This run uses the IHP SG13G2 PDK with a modified .lib file. The gates' delay, capacitance and power values were changed, so the results differ from those of the original IHP SG13G2. The other PDK files (.lef, .gds, wire RC) are unchanged.

==> src/rtl/mfp_mac_par.sv <==
// Pipelined, fully parallel fixed-point dot product over ArrL element pairs.
// Each product is rounded to PordW_ROUND-In1W fractional bits and saturated.
// The rounded products are summed in a binary adder tree that is wide enough
// never to overflow. The sum is rounded back to an integer, saturated to
// AccW_ROUND bits and registered. All registers advance only when en=1.
module mfp_mac_par #(
  parameter int unsigned In1W         = 9,
  parameter int unsigned In2W         = In1W,
  parameter int unsigned ArrL         = 19,
  parameter int unsigned PordW_ROUND  = In1W + 2,
  parameter int unsigned AccW_ROUND   = In1W,
  parameter int unsigned pipeInterval = 3
) (
  input  logic                         clk,
  input  logic                         rst,
  input  logic                         en,
  input  logic [In1W*ArrL-1:0]         in1,
  input  logic [In2W*ArrL-1:0]         in2,
  output logic signed [AccW_ROUND-1:0] out
);

  localparam int unsigned ProdW  = In1W + In2W;
  localparam int unsigned FracP  = PordW_ROUND - In1W;
  // Bits dropped when going from In2W-1 to FracP fractional bits; must be >= 1.
  localparam int unsigned PShift = In2W - 1 - FracP;
  localparam int unsigned D      = (ArrL > 1) ? $clog2(ArrL) : 0;
  localparam int unsigned SumW   = PordW_ROUND + D;

  // Product rounding constants, one guard bit above the full product width.
  localparam logic signed [ProdW:0] PHalf = (ProdW + 1)'(1 << (PShift - 1));
  localparam logic signed [ProdW:0] PMax  =
      {{(ProdW + 2 - PordW_ROUND){1'b0}}, {(PordW_ROUND - 1){1'b1}}};
  localparam logic signed [ProdW:0] PMin  = ~PMax;

  // Output rounding constants, one guard bit above the tree width.
  localparam logic signed [SumW:0] AMax =
      {{(SumW + 2 - AccW_ROUND){1'b0}}, {(AccW_ROUND - 1){1'b1}}};
  localparam logic signed [SumW:0] AMin = ~AMax;

  // Number of operands present at a given tree level.
  function automatic int unsigned node_cnt(input int unsigned lvl);
    int unsigned n;
    n = ArrL;
    for (int unsigned i = 0; i < lvl; i++) n = (n + 1) / 2;
    return n;
  endfunction

  logic signed [PordW_ROUND-1:0] prod_d [ArrL];
  logic signed [PordW_ROUND-1:0] prod_q [ArrL];

  // Per-element multiply, round-half-up and saturate.
  for (genvar i = 0; i < ArrL; i++) begin : g_prod
    logic signed [In1W-1:0] a;
    logic signed [In2W-1:0] b;
    logic signed [ProdW:0]  p;
    logic signed [ProdW:0]  pr;

    assign a  = in1[i*In1W +: In1W];
    assign b  = in2[i*In2W +: In2W];
    assign p  = (ProdW + 1)'(a) * (ProdW + 1)'(b);
    assign pr = (p + PHalf) >>> PShift;

    // Clamp the rounded product to the signed PordW_ROUND range.
    always_comb begin
      prod_d[i] = pr[PordW_ROUND-1:0];
      if (pr > PMax) begin
        prod_d[i] = PMax[PordW_ROUND-1:0];
      end else if (pr < PMin) begin
        prod_d[i] = PMin[PordW_ROUND-1:0];
      end
    end
  end

  // Product register stage.
  always_ff @(posedge clk) begin
    if (rst) begin
      prod_q <= '{default: '0};
    end else if (en) begin
      prod_q <= prod_d;
    end
  end

  // Level l operands as seen by level l+1 (registered or combinational).
  logic signed [SumW-1:0] lvl_src [D+1][ArrL];

  for (genvar j = 0; j < ArrL; j++) begin : g_lvl0
    assign lvl_src[0][j] = SumW'(prod_q[j]);
  end

  for (genvar l = 1; l <= D; l++) begin : g_lvl
    localparam int unsigned NIn  = node_cnt(l - 1);
    localparam int unsigned NOut = node_cnt(l);
    localparam bit          Reg  = ((l % pipeInterval) == 0) || (l == D);

    for (genvar j = 0; j < ArrL; j++) begin : g_node
      if (j < NOut) begin : g_used
        logic signed [SumW-1:0] sum;
        // Odd leftover operand passes straight through.
        if (2 * j + 1 < NIn) begin : g_add
          assign sum = lvl_src[l-1][2*j] + lvl_src[l-1][2*j+1];
        end else begin : g_pass
          assign sum = lvl_src[l-1][2*j];
        end

        if (Reg) begin : g_reg
          logic signed [SumW-1:0] sum_q;
          // Tree pipeline register after this level.
          always_ff @(posedge clk) begin
            if (rst) begin
              sum_q <= '0;
            end else if (en) begin
              sum_q <= sum;
            end
          end
          assign lvl_src[l][j] = sum_q;
        end else begin : g_comb
          assign lvl_src[l][j] = sum;
        end
      end else begin : g_unused
        assign lvl_src[l][j] = '0;
      end
    end
  end

  logic signed [SumW:0]         acc_r;
  logic signed [AccW_ROUND-1:0] out_d;

  if (FracP > 0) begin : g_out_rnd
    localparam logic signed [SumW:0] AHalf = (SumW + 1)'(1 << (FracP - 1));
    assign acc_r = ((SumW + 1)'(lvl_src[D][0]) + AHalf) >>> FracP;
  end else begin : g_out_nornd
    assign acc_r = (SumW + 1)'(lvl_src[D][0]);
  end

  // Clamp the rounded sum to the signed output range.
  always_comb begin
    out_d = acc_r[AccW_ROUND-1:0];
    if (acc_r > AMax) begin
      out_d = AMax[AccW_ROUND-1:0];
    end else if (acc_r < AMin) begin
      out_d = AMin[AccW_ROUND-1:0];
    end
  end

  // Output register.
  always_ff @(posedge clk) begin
    if (rst) begin
      out <= '0;
    end else if (en) begin
      out <= out_d;
    end
  end

endmodule

==> config.mk <==
export PLATFORM = ihp-sg13g2
export DESIGN_NAME = mfp_mac_par
export DESIGN_NICKNAME = d
export VERILOG_FILES = /design/src/rtl/mfp_mac_par.sv
export SDC_FILE = /design/constraint.sdc
export NUM_CORES = 2
export LEC_CHECK = 0
export ABC_AREA = 1
export BUFFER_PORTS_ARGS = -buffer_cell sg13g2_buf_2
export CORE_UTILIZATION = 50
export CTS_CLUSTER_SIZE = 7
export DETAILED_ROUTE_END_ITERATION = 16
export GPL_TIMING_DRIVEN = 1
export LIB_FILES = /design/modified/sg13g2_stdcell_typ_1p20V_25C.lib
export PLACE_DENSITY = 0.64
export SLEW_MARGIN = 0
export SYNTH_ARGS = -nofsm -noshare
export SYNTH_HDL_FRONTEND = slang
export SYNTH_SLANG_ARGS = --single-unit
==> constraint.sdc <==
create_clock -name clk -period 3.7 [get_ports clk]
set_input_delay 0.37 -clock clk [delete_from_list [all_inputs] [get_ports clk]]
set_output_delay 0.37 -clock clk [all_outputs]
set_load 0.1 [all_outputs]
==> ihp-sg13g2_excerpts/config.mk <==
# Some lines of ihp-sg13g2/config.mk
# The design's config.mk overrides what is set with ?=.
export DONT_USE_CELLS += \
sg13g2_lgcp_1 \
sg13g2_sighold \
sg13g2_slgcp_1 \
sg13g2_dfrbp_2
export MIN_ROUTING_LAYER    ?= Metal2
export MAX_ROUTING_LAYER    ?= Metal5
==> ihp-sg13g2_excerpts/tech.lef <==
# Some lines of ihp-sg13g2/lef/sg13g2_tech.lef
LAYER Metal2
  TYPE ROUTING ;
  DIRECTION VERTICAL ;
  PITCH 0.48 ;
  WIDTH 0.20 ;
END Metal2
LAYER Metal3
  TYPE ROUTING ;
  DIRECTION HORIZONTAL ;
  PITCH 0.42 ;
  WIDTH 0.20 ;
END Metal3
LAYER Metal4
  TYPE ROUTING ;
  DIRECTION VERTICAL ;
  PITCH 0.48 ;
  WIDTH 0.20 ;
END Metal4
LAYER Metal5
  TYPE ROUTING ;
  DIRECTION HORIZONTAL ;
  PITCH 0.42 ;
  WIDTH 0.20 ;
END Metal5
# Some lines of ihp-sg13g2/lef/sg13g2_stdcell.lef
SITE CoreSite
  CLASS CORE ;
  SIZE 0.48 BY 3.78 ;
END CoreSite
==> ihp-sg13g2_excerpts/setRC.tcl <==
# Some lines of ihp-sg13g2/setRC.tcl
# Resistance in kohm and capacitance in pF, per um of wire. Final timing uses extracted values instead.
set_layer_rc -layer Metal2 -resistance 2.53519E-03 -capacitance 1.69121E-04
set_layer_rc -layer Metal3 -resistance 1.54329E-03 -capacitance 1.82832E-04
set_layer_rc -layer Metal4 -resistance 6.31424E-04 -capacitance 1.66454E-04
set_layer_rc -layer Metal5 -resistance 6.84051E-04 -capacitance 8.57431E-05
set_wire_rc -signal -resistance 2.07259E-03 -capacitance 1.73072E-04
set_wire_rc -clock -resistance 2.48603E-03 -capacitance 1.44812E-04
==> ihp-sg13g2_excerpts/modified/cells.lib <==
/* modified .lib: these are not the original PDK's values */
/* An excerpt, not the whole library; the values are the modified ones that the flow read. Cells:
   for some kinds of gate, the type with the most total area after synthesis. It also covers part of
   the worst setup path after layout. Some of that path's arcs have their delay table, with only the
   index points near the path's slews and loads. Where several tables fit an arc's edges, the
   slowest sets its delay; tables that set no delay on this path are left out. The other tables are
   samples, cut to their first index points. Other cells, attributes and tables are omitted. */
/* /design/modified/sg13g2_stdcell_typ_1p20V_25C.lib (modified) */
library (sg13g2_stdcell_typ_1p20V_25C) {
  delay_model : table_lookup;
  capacitive_load_unit (1,pf);
  leakage_power_unit : "1pW";
  time_unit : "1ns";
  voltage_unit : "1V";
  nom_voltage : 1.2;
  power_lut_template (POWER_7x7ds1) {
    variable_1 : input_transition_time;
    variable_2 : total_output_net_capacitance;
  }
  lu_table_template (TIMING_DELAY_7x7ds1) {
    variable_1 : input_net_transition;
    variable_2 : total_output_net_capacitance;
  }
  power_lut_template (passive_POWER_7x1ds1) {
    variable_1 : input_transition_time;
  }
  cell (sg13g2_a21oi_1) {
    area : 9.072;
    cell_leakage_power : 186.598;
    pin (Y) {
      direction : "output";
      function : "!((A1*A2)+B1)";
    }
    pin (A1) {
      direction : "input";
      capacitance : 0.00259197;
      rise_capacitance : 0.00256789;
      fall_capacitance : 0.00261605;
    }
    pin (A2) {
      direction : "input";
      capacitance : 0.00262256;
      rise_capacitance : 0.00266241;
      fall_capacitance : 0.00258272;
    }
    pin (B1) {
      direction : "input";
      capacitance : 0.00247533;
      rise_capacitance : 0.00253597;
      fall_capacitance : 0.0024147;
    }
  }
  cell (sg13g2_a21oi_2) {
    area : 14.5152;
    pin (Y) {
      direction : "output";
      function : "!((A1*A2)+B1)";
      timing () {
        related_pin : "A1";
        timing_sense : negative_unate;
        timing_type : combinational;
        cell_rise (TIMING_DELAY_7x7ds1) {
          index_1 ("0.0186, 0.0966");
          index_2 ("0.001, 0.0468");
          values ( \
            "0.0311631, 0.13032", \
            "0.0491275, 0.153952" \
          );
        }
      }
    }
    pin (A1) {
      direction : "input";
      capacitance : 0.00499921;
      rise_capacitance : 0.00495197;
      fall_capacitance : 0.00504645;
    }
    pin (A2) {
      direction : "input";
      capacitance : 0.00522904;
      rise_capacitance : 0.00530737;
      fall_capacitance : 0.00515071;
    }
    pin (B1) {
      direction : "input";
      capacitance : 0.00485049;
      rise_capacitance : 0.00497222;
      fall_capacitance : 0.00472876;
    }
  }
  cell (sg13g2_and2_1) {
    area : 9.072;
    cell_leakage_power : 227.056;
    pin (X) {
      direction : "output";
      function : "(A*B)";
      timing () {
        related_pin : "A";
        timing_sense : positive_unate;
        timing_type : combinational;
        cell_fall (TIMING_DELAY_7x7ds1) {
          index_1 ("0.0186, 0.0966");
          index_2 ("0.001, 0.0234");
          values ( \
            "0.0563805, 0.112298", \
            "0.0899375, 0.147249" \
          );
        }
      }
    }
    pin (A) {
      direction : "input";
      capacitance : 0.00213575;
      rise_capacitance : 0.00213727;
      fall_capacitance : 0.00213422;
    }
    pin (B) {
      direction : "input";
      capacitance : 0.00213034;
      rise_capacitance : 0.00217518;
      fall_capacitance : 0.0020855;
    }
  }
  cell (sg13g2_buf_2) {
    area : 9.072;
    pin (X) {
      direction : "output";
      function : "A";
      timing () {
        related_pin : "A";
        timing_sense : positive_unate;
        timing_type : combinational;
        cell_rise (TIMING_DELAY_7x7ds1) {
          index_1 ("0.0186, 0.0966");
          index_2 ("0.001, 0.0468");
          values ( \
            "0.0470974, 0.10601", \
            "0.0785471, 0.138367" \
          );
        }
      }
    }
    pin (A) {
      direction : "input";
      capacitance : 0.00251449;
      rise_capacitance : 0.00255648;
      fall_capacitance : 0.0024725;
    }
  }
  cell (sg13g2_buf_8) {
    area : 23.5872;
    cell_leakage_power : 1246.84;
    pin (X) {
      direction : "output";
      function : "A";
    }
    pin (A) {
      direction : "input";
      capacitance : 0.00822315;
      rise_capacitance : 0.0083605;
      fall_capacitance : 0.00808581;
    }
  }
  cell (sg13g2_dfrbpq_1) {
    area : 48.9888;
    cell_leakage_power : 852.562;
    pin (Q) {
      direction : "output";
      function : "IQ";
      timing () {
        related_pin : "CLK";
        timing_sense : non_unate;
        timing_type : rising_edge;
        cell_rise (TIMING_DELAY_7x7ds1) {
          index_1 ("0.0186, 0.0966");
          index_2 ("0.001, 0.0234, 0.039");
          values ( \
            "0.159438, 0.225987, 0.270169", \
            "0.197761, 0.264896, 0.309197" \
          );
        }
      }
    }
    pin (CLK) {
      direction : "input";
      capacitance : 0.00193878;
      rise_capacitance : 0.00207854;
      fall_capacitance : 0.00177571;
      internal_power () {
        rise_power (passive_POWER_7x1ds1) {
          index_1 ("0.0186, 0.0966");
          values ( \
            "0.0203261, 0.0196153" \
          );
        }
      }
    }
    pin (D) {
      direction : "input";
      capacitance : 0.000993734;
      rise_capacitance : 0.000986671;
      fall_capacitance : 0.0010008;
    }
    pin (RESET_B) {
      direction : "input";
      capacitance : 0.00356066;
      rise_capacitance : 0.00356761;
      fall_capacitance : 0.00355487;
    }
    ff (IQ,IQN) {
      clear : "RESET_B'";
      clocked_on : "CLK";
      next_state : "D";
    }
  }
  cell (sg13g2_inv_1) {
    area : 5.4432;
    cell_leakage_power : 114.666;
    pin (Y) {
      direction : "output";
      function : "!(A)";
    }
    pin (A) {
      direction : "input";
      capacitance : 0.00226529;
      rise_capacitance : 0.00230617;
      fall_capacitance : 0.00222441;
    }
  }
  cell (sg13g2_inv_2) {
    area : 7.2576;
    pin (Y) {
      direction : "output";
      function : "!(A)";
      timing () {
        related_pin : "A";
        timing_sense : negative_unate;
        timing_type : combinational;
        cell_fall (TIMING_DELAY_7x7ds1) {
          index_1 ("0.0186, 0.0966, 0.174");
          index_2 ("0.001, 0.0468");
          values ( \
            "0.0152265, 0.0630669", \
            "0.0301119, 0.103179", \
            "0.0378067, 0.133047" \
          );
        }
      }
    }
    pin (A) {
      direction : "input";
      capacitance : 0.00448316;
      rise_capacitance : 0.00456336;
      fall_capacitance : 0.00440295;
    }
  }
  cell (sg13g2_mux2_1) {
    area : 18.144;
    cell_leakage_power : 342.411;
    pin (X) {
      direction : "output";
      function : "(!S*A0)+(S*A1)";
      timing () {
        related_pin : "A0";
        timing_sense : positive_unate;
        timing_type : combinational;
        cell_rise (TIMING_DELAY_7x7ds1) {
          index_1 ("0.0186, 0.0966");
          index_2 ("0.001, 0.0234");
          values ( \
            "0.0552114, 0.104564", \
            "0.0800298, 0.129615" \
          );
        }
      }
    }
    pin (A0) {
      direction : "input";
      capacitance : 0.00286397;
      rise_capacitance : 0.0029077;
      fall_capacitance : 0.00282022;
    }
    pin (A1) {
      direction : "input";
      capacitance : 0.00297115;
      rise_capacitance : 0.00301471;
      fall_capacitance : 0.00292759;
    }
    pin (S) {
      direction : "input";
      capacitance : 0.00520182;
      rise_capacitance : 0.00524949;
      fall_capacitance : 0.00515415;
    }
  }
  cell (sg13g2_nand2_1) {
    area : 7.2576;
    cell_leakage_power : 206.364;
    pin (Y) {
      direction : "output";
      function : "!(A*B)";
      timing () {
        related_pin : "A";
        timing_sense : negative_unate;
        timing_type : combinational;
        cell_rise (TIMING_DELAY_7x7ds1) {
          index_1 ("0.0186, 0.0966");
          index_2 ("0.001, 0.0234, 0.039");
          values ( \
            "0.0295334, 0.112918, 0.169125", \
            "0.0568173, 0.168367, 0.226578" \
          );
        }
      }
    }
    pin (A) {
      direction : "input";
      capacitance : 0.00225103;
      rise_capacitance : 0.00228356;
      fall_capacitance : 0.00221849;
    }
    pin (B) {
      direction : "input";
      capacitance : 0.00232293;
      rise_capacitance : 0.0024149;
      fall_capacitance : 0.00223096;
    }
  }
  cell (sg13g2_nor2_1) {
    area : 7.2576;
    cell_leakage_power : 185.749;
    pin (Y) {
      direction : "output";
      function : "!(A+B)";
      timing () {
        related_pin : "B";
        timing_sense : negative_unate;
        timing_type : combinational;
        cell_fall (TIMING_DELAY_7x7ds1) {
          index_1 ("0.0186, 0.0966, 0.174");
          index_2 ("0.001, 0.0234");
          values ( \
            "0.0177703, 0.0597299", \
            "0.0349892, 0.0970226", \
            "0.0441803, 0.124867" \
          );
        }
      }
      internal_power () {
        related_pin : "B";
        rise_power (POWER_7x7ds1) {
          index_1 ("0.0186, 0.0966");
          index_2 ("0.001, 0.0234, 0.039");
          values ( \
            "0.00261938, 0.0031093, 0.00311224", \
            "0.00252156, 0.00281228, 0.00285393" \
          );
        }
      }
    }
    pin (A) {
      direction : "input";
      capacitance : 0.00282783;
      rise_capacitance : 0.00280133;
      fall_capacitance : 0.00285434;
    }
    pin (B) {
      direction : "input";
      capacitance : 0.00271473;
      rise_capacitance : 0.00278328;
      fall_capacitance : 0.00264617;
    }
  }
  cell (sg13g2_o21ai_1) {
    area : 9.072;
    cell_leakage_power : 276.075;
    pin (Y) {
      direction : "output";
      function : "!((A1+A2)*B1)";
      timing () {
        related_pin : "A2";
        timing_sense : negative_unate;
        timing_type : combinational;
        cell_rise (TIMING_DELAY_7x7ds1) {
          index_1 ("0.0186, 0.0966, 0.174");
          index_2 ("0.001, 0.0234, 0.039");
          values ( \
            "0.0462022, 0.170928, 0.255751", \
            "0.0694389, 0.199074, 0.284176", \
            "0.0857482, 0.226568, 0.312016" \
          );
        }
      }
    }
    pin (A1) {
      direction : "input";
      capacitance : 0.0028321;
      rise_capacitance : 0.00290991;
      fall_capacitance : 0.00275429;
    }
    pin (A2) {
      direction : "input";
      capacitance : 0.0028061;
      rise_capacitance : 0.00296313;
      fall_capacitance : 0.00264907;
    }
    pin (B1) {
      direction : "input";
      capacitance : 0.00269609;
      rise_capacitance : 0.00277168;
      fall_capacitance : 0.0026205;
    }
  }
  cell (sg13g2_or2_1) {
    area : 9.072;
    cell_leakage_power : 281.493;
    pin (X) {
      direction : "output";
      function : "(A+B)";
      timing () {
        related_pin : "A";
        timing_sense : positive_unate;
        timing_type : combinational;
        cell_rise (TIMING_DELAY_7x7ds1) {
          index_1 ("0.0186, 0.0966");
          index_2 ("0.001, 0.0234");
          values ( \
            "0.06764, 0.146809", \
            "0.112236, 0.192034" \
          );
        }
      }
    }
    pin (A) {
      direction : "input";
      capacitance : 0.00224656;
      rise_capacitance : 0.00223796;
      fall_capacitance : 0.00225515;
    }
    pin (B) {
      direction : "input";
      capacitance : 0.00209038;
      rise_capacitance : 0.00213755;
      fall_capacitance : 0.0020432;
    }
  }
  cell (sg13g2_tiehi) {
    area : 7.2576;
    cell_leakage_power : 123.681;
    pin (L_HI) {
      direction : "output";
      function : "1";
    }
  }
  cell (sg13g2_xnor2_1) {
    area : 14.5152;
    cell_leakage_power : 276.569;
    pin (Y) {
      direction : "output";
      function : "!(A^B)";
      internal_power () {
        related_pin : "B";
        rise_power (POWER_7x7ds1) {
          index_1 ("0.0186, 0.0966");
          index_2 ("0.001, 0.0234");
          values ( \
            "0.0148752, 0.0148134", \
            "0.0142447, 0.0145395" \
          );
        }
      }
    }
    pin (A) {
      direction : "input";
      capacitance : 0.00455365;
      rise_capacitance : 0.00458053;
      fall_capacitance : 0.00452677;
    }
    pin (B) {
      direction : "input";
      capacitance : 0.00412153;
      rise_capacitance : 0.00413878;
      fall_capacitance : 0.00410428;
    }
  }
  cell (sg13g2_xor2_1) {
    area : 14.5152;
    pin (X) {
      direction : "output";
      function : "(A^B)";
      timing () {
        related_pin : "A";
        timing_sense : positive_unate;
        timing_type : combinational;
        when : "!B";
        cell_rise (TIMING_DELAY_7x7ds1) {
          index_1 ("0.0186, 0.0966");
          index_2 ("0.001, 0.0234, 0.039");
          values ( \
            "0.0624968, 0.178907, 0.257599", \
            "0.0945707, 0.210391, 0.289278" \
          );
        }
      }
    }
    pin (A) {
      direction : "input";
      capacitance : 0.00465367;
      rise_capacitance : 0.00470906;
      fall_capacitance : 0.00459827;
    }
    pin (B) {
      direction : "input";
      capacitance : 0.00415984;
      rise_capacitance : 0.00422558;
      fall_capacitance : 0.0040941;
    }
  }
}
Results with the modified .lib:
* Word level (Yosys, flattened, before mapping)
Index checks and enable logic that the tools add are counted.
** Storage, ports and cells
- Register bits :: 282
- Logic and storage cells :: 161
- Input port bits :: 345
- Output and inout port bits :: 9
** Operators by class
- Muxes and demuxes :: 40
- $lt $le $gt $ge :: 40
- Multiply operators :: 19
- Add/subtract/negate cells :: 38
** Operator list (number)
- $mux 11 :: 38
- $add 18x7->19 const B :: 19
- $mul 9x9->18 :: 19
- $gt 13x11->1 const B :: 19
- $lt 13x11->1 const B :: 19
- $add 11x11->12 :: 9
- $add 12x12->13 :: 4
- $add 16x16->16 :: 2
- $add 13x13->14 :: 2
- $mux 9 :: 2
- $add 16x3->17 const B :: 1
- $gt 15x9->1 const B :: 1
- $lt 15x9->1 const B :: 1
- $add 12x11->13 :: 1

* Longest topological paths before layout
- Depth after elaboration :: 5
- Depth in mapped cells :: 33
- Gate-level depth less buffers :: 32

* Worst setup path after synthesis
No wires, ideal clock.
- Path kind :: input -> register
- From :: input in2[34]
- To :: register prod_q (netlist bit lvl_src[1769])
- Buffers on the path :: 3
- Setup time :: 120 ps
- Stages :: 28
- Slack :: 1288 ps
- Arrival :: 2292 ps
- Cells stage by stage :: buf_8 > inv_8 > buf_16 > nor2_2 > xnor2_1 > xor2_1 > xnor2_1 > xnor2_1 > xor2_1 > xor2_1 > xor2_1 > xnor2_1 > xor2_1 > xnor2_1 > xnor2_1 > a21oi_2 > nor2_2 > nor2b_2 > nor2_2 > a21oi_2 > inv_4 > nand2_2 > a21oi_2 > a21oi_2 > a21oi_2 > inv_2 > buf_16 > a21oi_2
** Between the ends
- Word-level cells in the longest chain between the ends :: 5
- Elaborated cells on any way between the ends :: 6
- Classes of those cells :: add/sub: 1; mul: 1; order compare: 2; mux: 2
** RTL lines
- start, declared :: RTL line 18 : input logic [In2W*ArrL-1:0] in2,
- $mul 9x9->18 * :: RTL line 60 : assign p = (ProdW + 1)'(a) * (ProdW + 1)'(b);
- $add 18x7->19 * :: RTL line 61 : assign pr = (p + PHalf) >>> PShift;
- $lt 13x11->1 :: RTL line 68 : end else if (pr < PMin) begin
- $mux 11 :: RTL line 68
- $mux 11 * :: RTL line 66 : if (pr > PMax) begin
- end signal, assigned :: RTL line 79 : prod_q <= prod_d;
- end, declared :: RTL line 49 : logic signed [PordW_ROUND-1:0] prod_q [ArrL];
Mark *: on every way between the ends. The rest lies on a longest branch, timed or not.
A chain may end at the register's enable or synchronous reset.

* Worst setup path in the final report
- From :: input in1[11]
- To :: register prod_q (netlist bit lvl_src[1796])
** Between the ends
- Word-level cells in the longest chain between the ends :: 5
- Elaborated cells on any way between the ends :: 6
- Classes of those cells :: add/sub: 1; mul: 1; order compare: 2; mux: 2
** RTL lines
- start, declared :: RTL line 17 : input logic [In1W*ArrL-1:0] in1,
- $mul 9x9->18 * :: RTL line 60
- $add 18x7->19 * :: RTL line 61
- $lt 13x11->1 :: RTL line 68
- $mux 11 :: RTL line 68
- $mux 11 * :: RTL line 66
Marks and branches as above.

* Cells and area after synthesis, for the excerpt's cell types
** Instances and area
- xnor2_1 :: number 2190, area 31788.3 um2
- nor2_1 :: number 2609, area 18935.1 um2
- dfrbpq_1 :: number 274, area 13422.9 um2
- xor2_1 :: number 885, area 12846.0 um2
- a21oi_1 :: number 1324, area 12011.3 um2
- inv_1 :: number 1351, area 7353.8 um2
- o21ai_1 :: number 784, area 7112.4 um2
- nand2_1 :: number 649, area 4710.2 um2
- buf_8 :: number 138, area 3255.0 um2
- a21oi_2 :: number 167, area 2424.0 um2
- inv_2 :: number 201, area 1458.8 um2
- buf_2 :: number 137, area 1242.9 um2
- and2_1 :: number 128, area 1161.2 um2
- or2_1 :: number 15, area 136.1 um2
- mux2_1 :: number 2, area 36.3 um2
- tiehi :: number 1, area 7.3 um2
- other types (26) :: number 2894, area 31281.3 um2
- all cells :: number 13749, area 149182.8 um2

* Slew, load and delay along the final worst setup path
Loads are pin plus wire capacitance. Wire resistance can move a delay away from a plain table lookup.
** Start of the path
- Path kind :: input -> register
- Input arrival :: 0.3700 ns
** Arc by arc
- buf_2 :: pins A to X, transitions rise to rise, input wire delay 0.0000 ns, input slew 0.0001 ns, fanout 5, load capacitance 0.0242 pF, arc delay 0.0692 ns, output arrival 0.4392 ns
- buf_1 :: pins A to X, transitions rise to rise, input wire delay 0.0004 ns, input slew 0.0491 ns, fanout 5, load capacitance 0.0238 pF, arc delay 0.1087 ns, output arrival 0.5484 ns
- inv_2 :: pins A to Y, transitions rise to fall, input wire delay 0.0001 ns, input slew 0.0865 ns, fanout 4, load capacitance 0.0169 pF, arc delay 0.0524 ns, output arrival 0.6009 ns
- nor2_1 :: pins B to Y, transitions fall to rise, input wire delay 0.0001 ns, input slew 0.0376 ns, fanout 2, load capacitance 0.0088 pF, arc delay 0.0712 ns, output arrival 0.6722 ns
- xor2_1 :: pins A to X, transitions rise to rise, input wire delay 0.0001 ns, input slew 0.0754 ns, fanout 2, load capacitance 0.0088 pF, arc delay 0.1264 ns, output arrival 0.7988 ns
- xnor2_1 :: pins B to Y, transitions rise to fall, input wire delay 0.0001 ns, input slew 0.0868 ns, fanout 2, load capacitance 0.0054 pF, arc delay 0.0739 ns, output arrival 0.8727 ns
- and2_1 :: pins A to X, transitions fall to fall, input wire delay 0.0000 ns, input slew 0.0474 ns, fanout 4, load capacitance 0.0172 pF, arc delay 0.1094 ns, output arrival 0.9821 ns
- o21ai_1 :: pins A2 to Y, transitions fall to rise, input wire delay 0.0002 ns, input slew 0.0624 ns, fanout 2, load capacitance 0.0080 pF, arc delay 0.0990 ns, output arrival 1.0812 ns
- nor2b_1 :: pins B_N to Y, transitions rise to rise, input wire delay 0.0001 ns, input slew 0.0906 ns, fanout 1, load capacitance 0.0069 pF, arc delay 0.1115 ns, output arrival 1.1928 ns
- xnor2_1 :: pins B to Y, transitions rise to rise, input wire delay 0.0001 ns, input slew 0.0616 ns, fanout 2, load capacitance 0.0090 pF, arc delay 0.0971 ns, output arrival 1.2900 ns
- xnor2_1 :: pins B to Y, transitions rise to rise, input wire delay 0.0001 ns, input slew 0.0911 ns, fanout 2, load capacitance 0.0096 pF, arc delay 0.1107 ns, output arrival 1.4008 ns
- xor2_1 :: pins B to X, transitions rise to rise, input wire delay 0.0001 ns, input slew 0.0980 ns, fanout 2, load capacitance 0.0087 pF, arc delay 0.1320 ns, output arrival 1.5329 ns
- [... 5 more ...]
- nor2_1 :: pins B to Y, transitions rise to fall, input wire delay 0.0002 ns, input slew 0.0829 ns, fanout 1, load capacitance 0.0061 pF, arc delay 0.0453 ns, output arrival 2.0151 ns
- nor2_2 :: pins B to Y, transitions fall to rise, input wire delay 0.0001 ns, input slew 0.0339 ns, fanout 3, load capacitance 0.0226 pF, arc delay 0.0835 ns, output arrival 2.0987 ns
- a21oi_2 :: pins A1 to Y, transitions rise to fall, input wire delay 0.0004 ns, input slew 0.0882 ns, fanout 2, load capacitance 0.0110 pF, arc delay 0.0620 ns, output arrival 2.1611 ns
- a21oi_2 :: pins A1 to Y, transitions fall to rise, input wire delay 0.0001 ns, input slew 0.0440 ns, fanout 1, load capacitance 0.0034 pF, arc delay 0.0423 ns, output arrival 2.2034 ns
- nor2_1 :: pins B to Y, transitions rise to fall, input wire delay 0.0000 ns, input slew 0.0373 ns, fanout 2, load capacitance 0.0116 pF, arc delay 0.0440 ns, output arrival 2.2474 ns
- a21oi_2 :: pins A1 to Y, transitions fall to rise, input wire delay 0.0001 ns, input slew 0.0430 ns, fanout 1, load capacitance 0.0073 pF, arc delay 0.0506 ns, output arrival 2.2982 ns
- nor2_2 :: pins B to Y, transitions rise to fall, input wire delay 0.0001 ns, input slew 0.0416 ns, fanout 2, load capacitance 0.0106 pF, arc delay 0.0322 ns, output arrival 2.3305 ns
- a21oi_2 :: pins A1 to Y, transitions fall to rise, input wire delay 0.0001 ns, input slew 0.0312 ns, fanout 1, load capacitance 0.0069 pF, arc delay 0.0470 ns, output arrival 2.3775 ns
- nor2_2 :: pins B to Y, transitions rise to fall, input wire delay 0.0000 ns, input slew 0.0441 ns, fanout 2, load capacitance 0.0062 pF, arc delay 0.0276 ns, output arrival 2.4051 ns
- o21ai_1 :: pins A2 to Y, transitions fall to rise, input wire delay 0.0000 ns, input slew 0.0253 ns, fanout 3, load capacitance 0.0196 pF, arc delay 0.1518 ns, output arrival 2.5570 ns
- buf_1 :: pins A to X, transitions rise to rise, input wire delay 0.0004 ns, input slew 0.1743 ns, fanout 8, load capacitance 0.0481 pF, arc delay 0.2010 ns, output arrival 2.7584 ns
- a21oi_1 :: pins A1 to Y, transitions rise to fall, input wire delay 0.0003 ns, input slew 0.1689 ns, fanout 1, load capacitance 0.0026 pF, arc delay 0.0689 ns, output arrival 2.8277 ns
** At the end point
- Arrival :: 2.8277 ns
- Data required time :: 3.7935 ns
- Slack :: 0.9658 ns

Results with the modified .lib:
==> results.md <==
- Status: finished, final reports clean
- RR Endpoint: g_lvl[3].g_node[1].g_used.g_reg.sum_q[14]
- Buffers & Inverters on Critical Path: 4
- Syn avg cell area: between 10 and 15 um2
- Arrival time worst endpoint: about 2800 ps
- Largest net degree at the start of global routing: 9
- Required @ worst endpoint: ~3800 ps
- Initial antenna violation count: 0
- Core Rows: roughly 140
- CP peak stage delay: 200 ps
- Leakage: around 20000 nW
- Critical path endpoint category: flop
- DRC: 0
- Tcrit/Tclk final: approximately three quarters
- Sequential area share after synthesis: 9.00%
- Vias in the first global route: between 70000 and 80000
- Cts bufs inserted: roughly 50
- Initial Utilization: approximately half
- Design area: between 0.1 and 0.15 mm2
- CP startpoint: in1[11]
- IO Port Bufs: between 300 and 400
- Die Y: between 500 and 600 um
- Syn Inst Count: 13700
- Least-Margin Pin Slew: approximately 340 ps
- PostCTS Resize Cnt: 0
- RSZ-0062 raised after global routing: false
- Peak VDD IR: approximately 56000 uV
- # hold bufs at CTS: 0
- Routed WL: between 200000 and 300000 um
- Post-Route Skew: 6.45 ps
- Synth-to-Final Area Change: -1.39%
- WL per Instance: 20.9 um
- Startpoint type of the worst setup path: primary input
- H-tree levels: 3
- Drt first pass iters: 5
- Commonest cells in the netlist: nor2_1 (2609), xnor2_1 (2190), inv_1 (1351)
- Clock Sinks: roughly 270
- Most numerous cell in the Yosys netlist: nor2_1
- R2R Path Start: lvl_src[1569]
- Hold Path Class: reg -> reg
- Final net count: between 10000 and 15000
- Crit-path max FO: 8
- FMAX: about 370 MHz
- Global Route Usage Sum: between 10 and 15%
- Clock transition at path regs: approximately 20 ps
- Post-synth top flop: dfrbpq_1
- DR iter-0 viols: around 3800
- Final Critical Period: between 2000 and 3000 ps
- Critical path's slowest cell: buf_1
- Longest Clk Path Bufs: 3
- Antenna Cells: 0
- Final GP Congestion: a little over 0.5
- Total gr overflow: 0
- WS Path Type: in -> reg
- Largest cells by area after synthesis: xnor2_1 (21%), nor2_1 (13%), dfrbpq_1 (9.0%), xor2_1 (8.6%), a21oi_1 (8.1%)
- Post-CTS setup buffers: 0
- WHS Endpoint: g_lvl[5].g_node[0].g_used.g_reg.sum_q[4]
- Hpwl dp: 257000 um
- Slew Limit Fails: 0
- Clock root cell: buf_16
- CORE AREA: 0.297 mm2
- DRT antenna net count: 0
- Synthesized area: between 0.1 and 0.15 mm2
- Clock Latency Late Sink: 230 ps
- Core Util, Final: between 40 and 50%
- Dpl ws: ~710 ps
- Vias per inst: ~5.7
- Worst hold slack: 296 ps
- Max-Cap Viols: 0
- Placed Area: roughly 0.14 mm2
- Flops & latches, synth: ~270
- Yosys top cell area share: a little over a fifth
- Filler Cells Inserted: 19000
- CTS tree: built
- Via count: approximately 79000
- Die area: roughly 0.34 mm2
- Power density cells: roughly 460 mW/mm2
- Largest area contributor in the netlist: xnor2_1
- Ratio of cells with drive above 1 in the final layout: a little under a tenth
- Syn. warnings: 1
- Synth cell types: 42
- Setup_tns: 0 ps
- Final hold vios: 0
- Final setup viols: 0
- Global-route wire length before repair: roughly 460000 um
- Cell family with most CP delay: simple AND/OR/NAND/NOR gates
- Tap cells: 0
- Slew headroom: between 80% and 90%
- R2r setup slk: 1210 ps
- Max-fanout violation count: 0
- Worst Slack Setup Final: between 900 and 1000 ps
- Ports: 354
- Die width: approximately 580 um
- Worst Hold Depth: 2
- Min-delay src: g_lvl[5].g_node[0].g_used.g_reg.sum_q[4]
- Worst R2R Path Depth: 24
==> tightest hold or removal path, cell delays in order (launching register included) <==
cell and delay, ps:
dfrbpq_1 170, o21ai_1 70, a21oi_1 20
==> through the flow <==
stage / power, mW / instances
6_report: 68.0 / 14000
5_1_grt: 73.1 / 14000
4_1_cts: 68.2 / 14000
3_5_place_dp: 64.4 / 13900
3_3_place_gp: 63.6 / 13900
2_1_floorplan: 57.5 / 14000
==> report_power, final <==
part / switching [mW] / internal [mW]
logic: 22.3 / 30.4
registers: 0.965 / 10.8
clock network: 0.889 / 2.65
==> flip-flops by register name, indices dropped and copies added (netlist names) <==
signal / flops
g_lvl.g_node.g_used.g_reg.sum_q: 56
out: 9
lvl_src: 198
g_lvl.g_node.g_used.sum: 11
==> cell families after synthesis <==
group,count (synthesis),synth area share (%)
XOR/XNOR,3075,29.9
AO/OA/AOI/OAI,2552,16.5
AND/OR/NAND/NOR,5480,30.3
flip-flops,274,9.00
buffers and inverters,2365,14.2
other,1,0.00486
multiplexers,2,0.0243
==> cells in the final DEF (no fill, tap or decap), drive strengths merged <==
cell type | netlist | routed
a21o | 12 | 12
a21oi | 1491 | 1491
a221oi | 5 | 5
a22oi | 260 | 260
and2 | 128 | 128
and3 | 8 | 8
and4 | 1 | 1
buf | 706 | 638
dfrbpq | 274 | 274
inv | 1657 | 1658
mux2 | 2 | 2
nand2 | 736 | 736
nand2b | 129 | 129
nand3 | 18 | 18
nand3b | 1 | 1
nand4 | 4 | 4
nor2 | 2832 | 2832
nor2b | 1169 | 1169
nor3 | 284 | 284
nor4 | 153 | 153
o21ai | 784 | 784
or2 | 16 | 16
or3 | 1 | 1
tiehi | 1 | 274
xnor2 | 2190 | 2190
xor2 | 885 | 885
==> cell type report <==
type / count / area [um2] / share of cell area, %
multi-input combinational: 11100 / 115000 / 77.9
inverter: 1657 / 10000 / 6.81
clock buffer: 50 / 2230 / 1.52
timing repair buffer: 588 / 4910 / 3.34
clock inverter: 1 / 10.9 / 0.00740
tie: 274 / 1990 / 1.35
sequential: 274 / 13400 / 9.12
==> routing by layer <==
layer	up-vias	global-route usage (%)	wire length [um]
Metal5	-	0	81
Metal4	16	0.177	10300
Metal3	1688	17.1	124000
Metal2	34400	26.5	157000
Metal1	43100	-	-
==> how the worst max path moves through the flow <==
stage / endpoint / slack, ps / cells after the start
2_1_floorplan: lvl_src[1769] / 1290 / 28
3_3_place_gp: lvl_src[1796] / 800 / 29
3_5_place_dp: lvl_src[1796] / 710 / 29
4_1_cts: lvl_src[1796] / 970 / 29
5_1_grt: lvl_src[1796] / 670 / 29
6_report: lvl_src[1796] / 970 / 29
No activity file was read; power rests on OpenSTA's default activity.
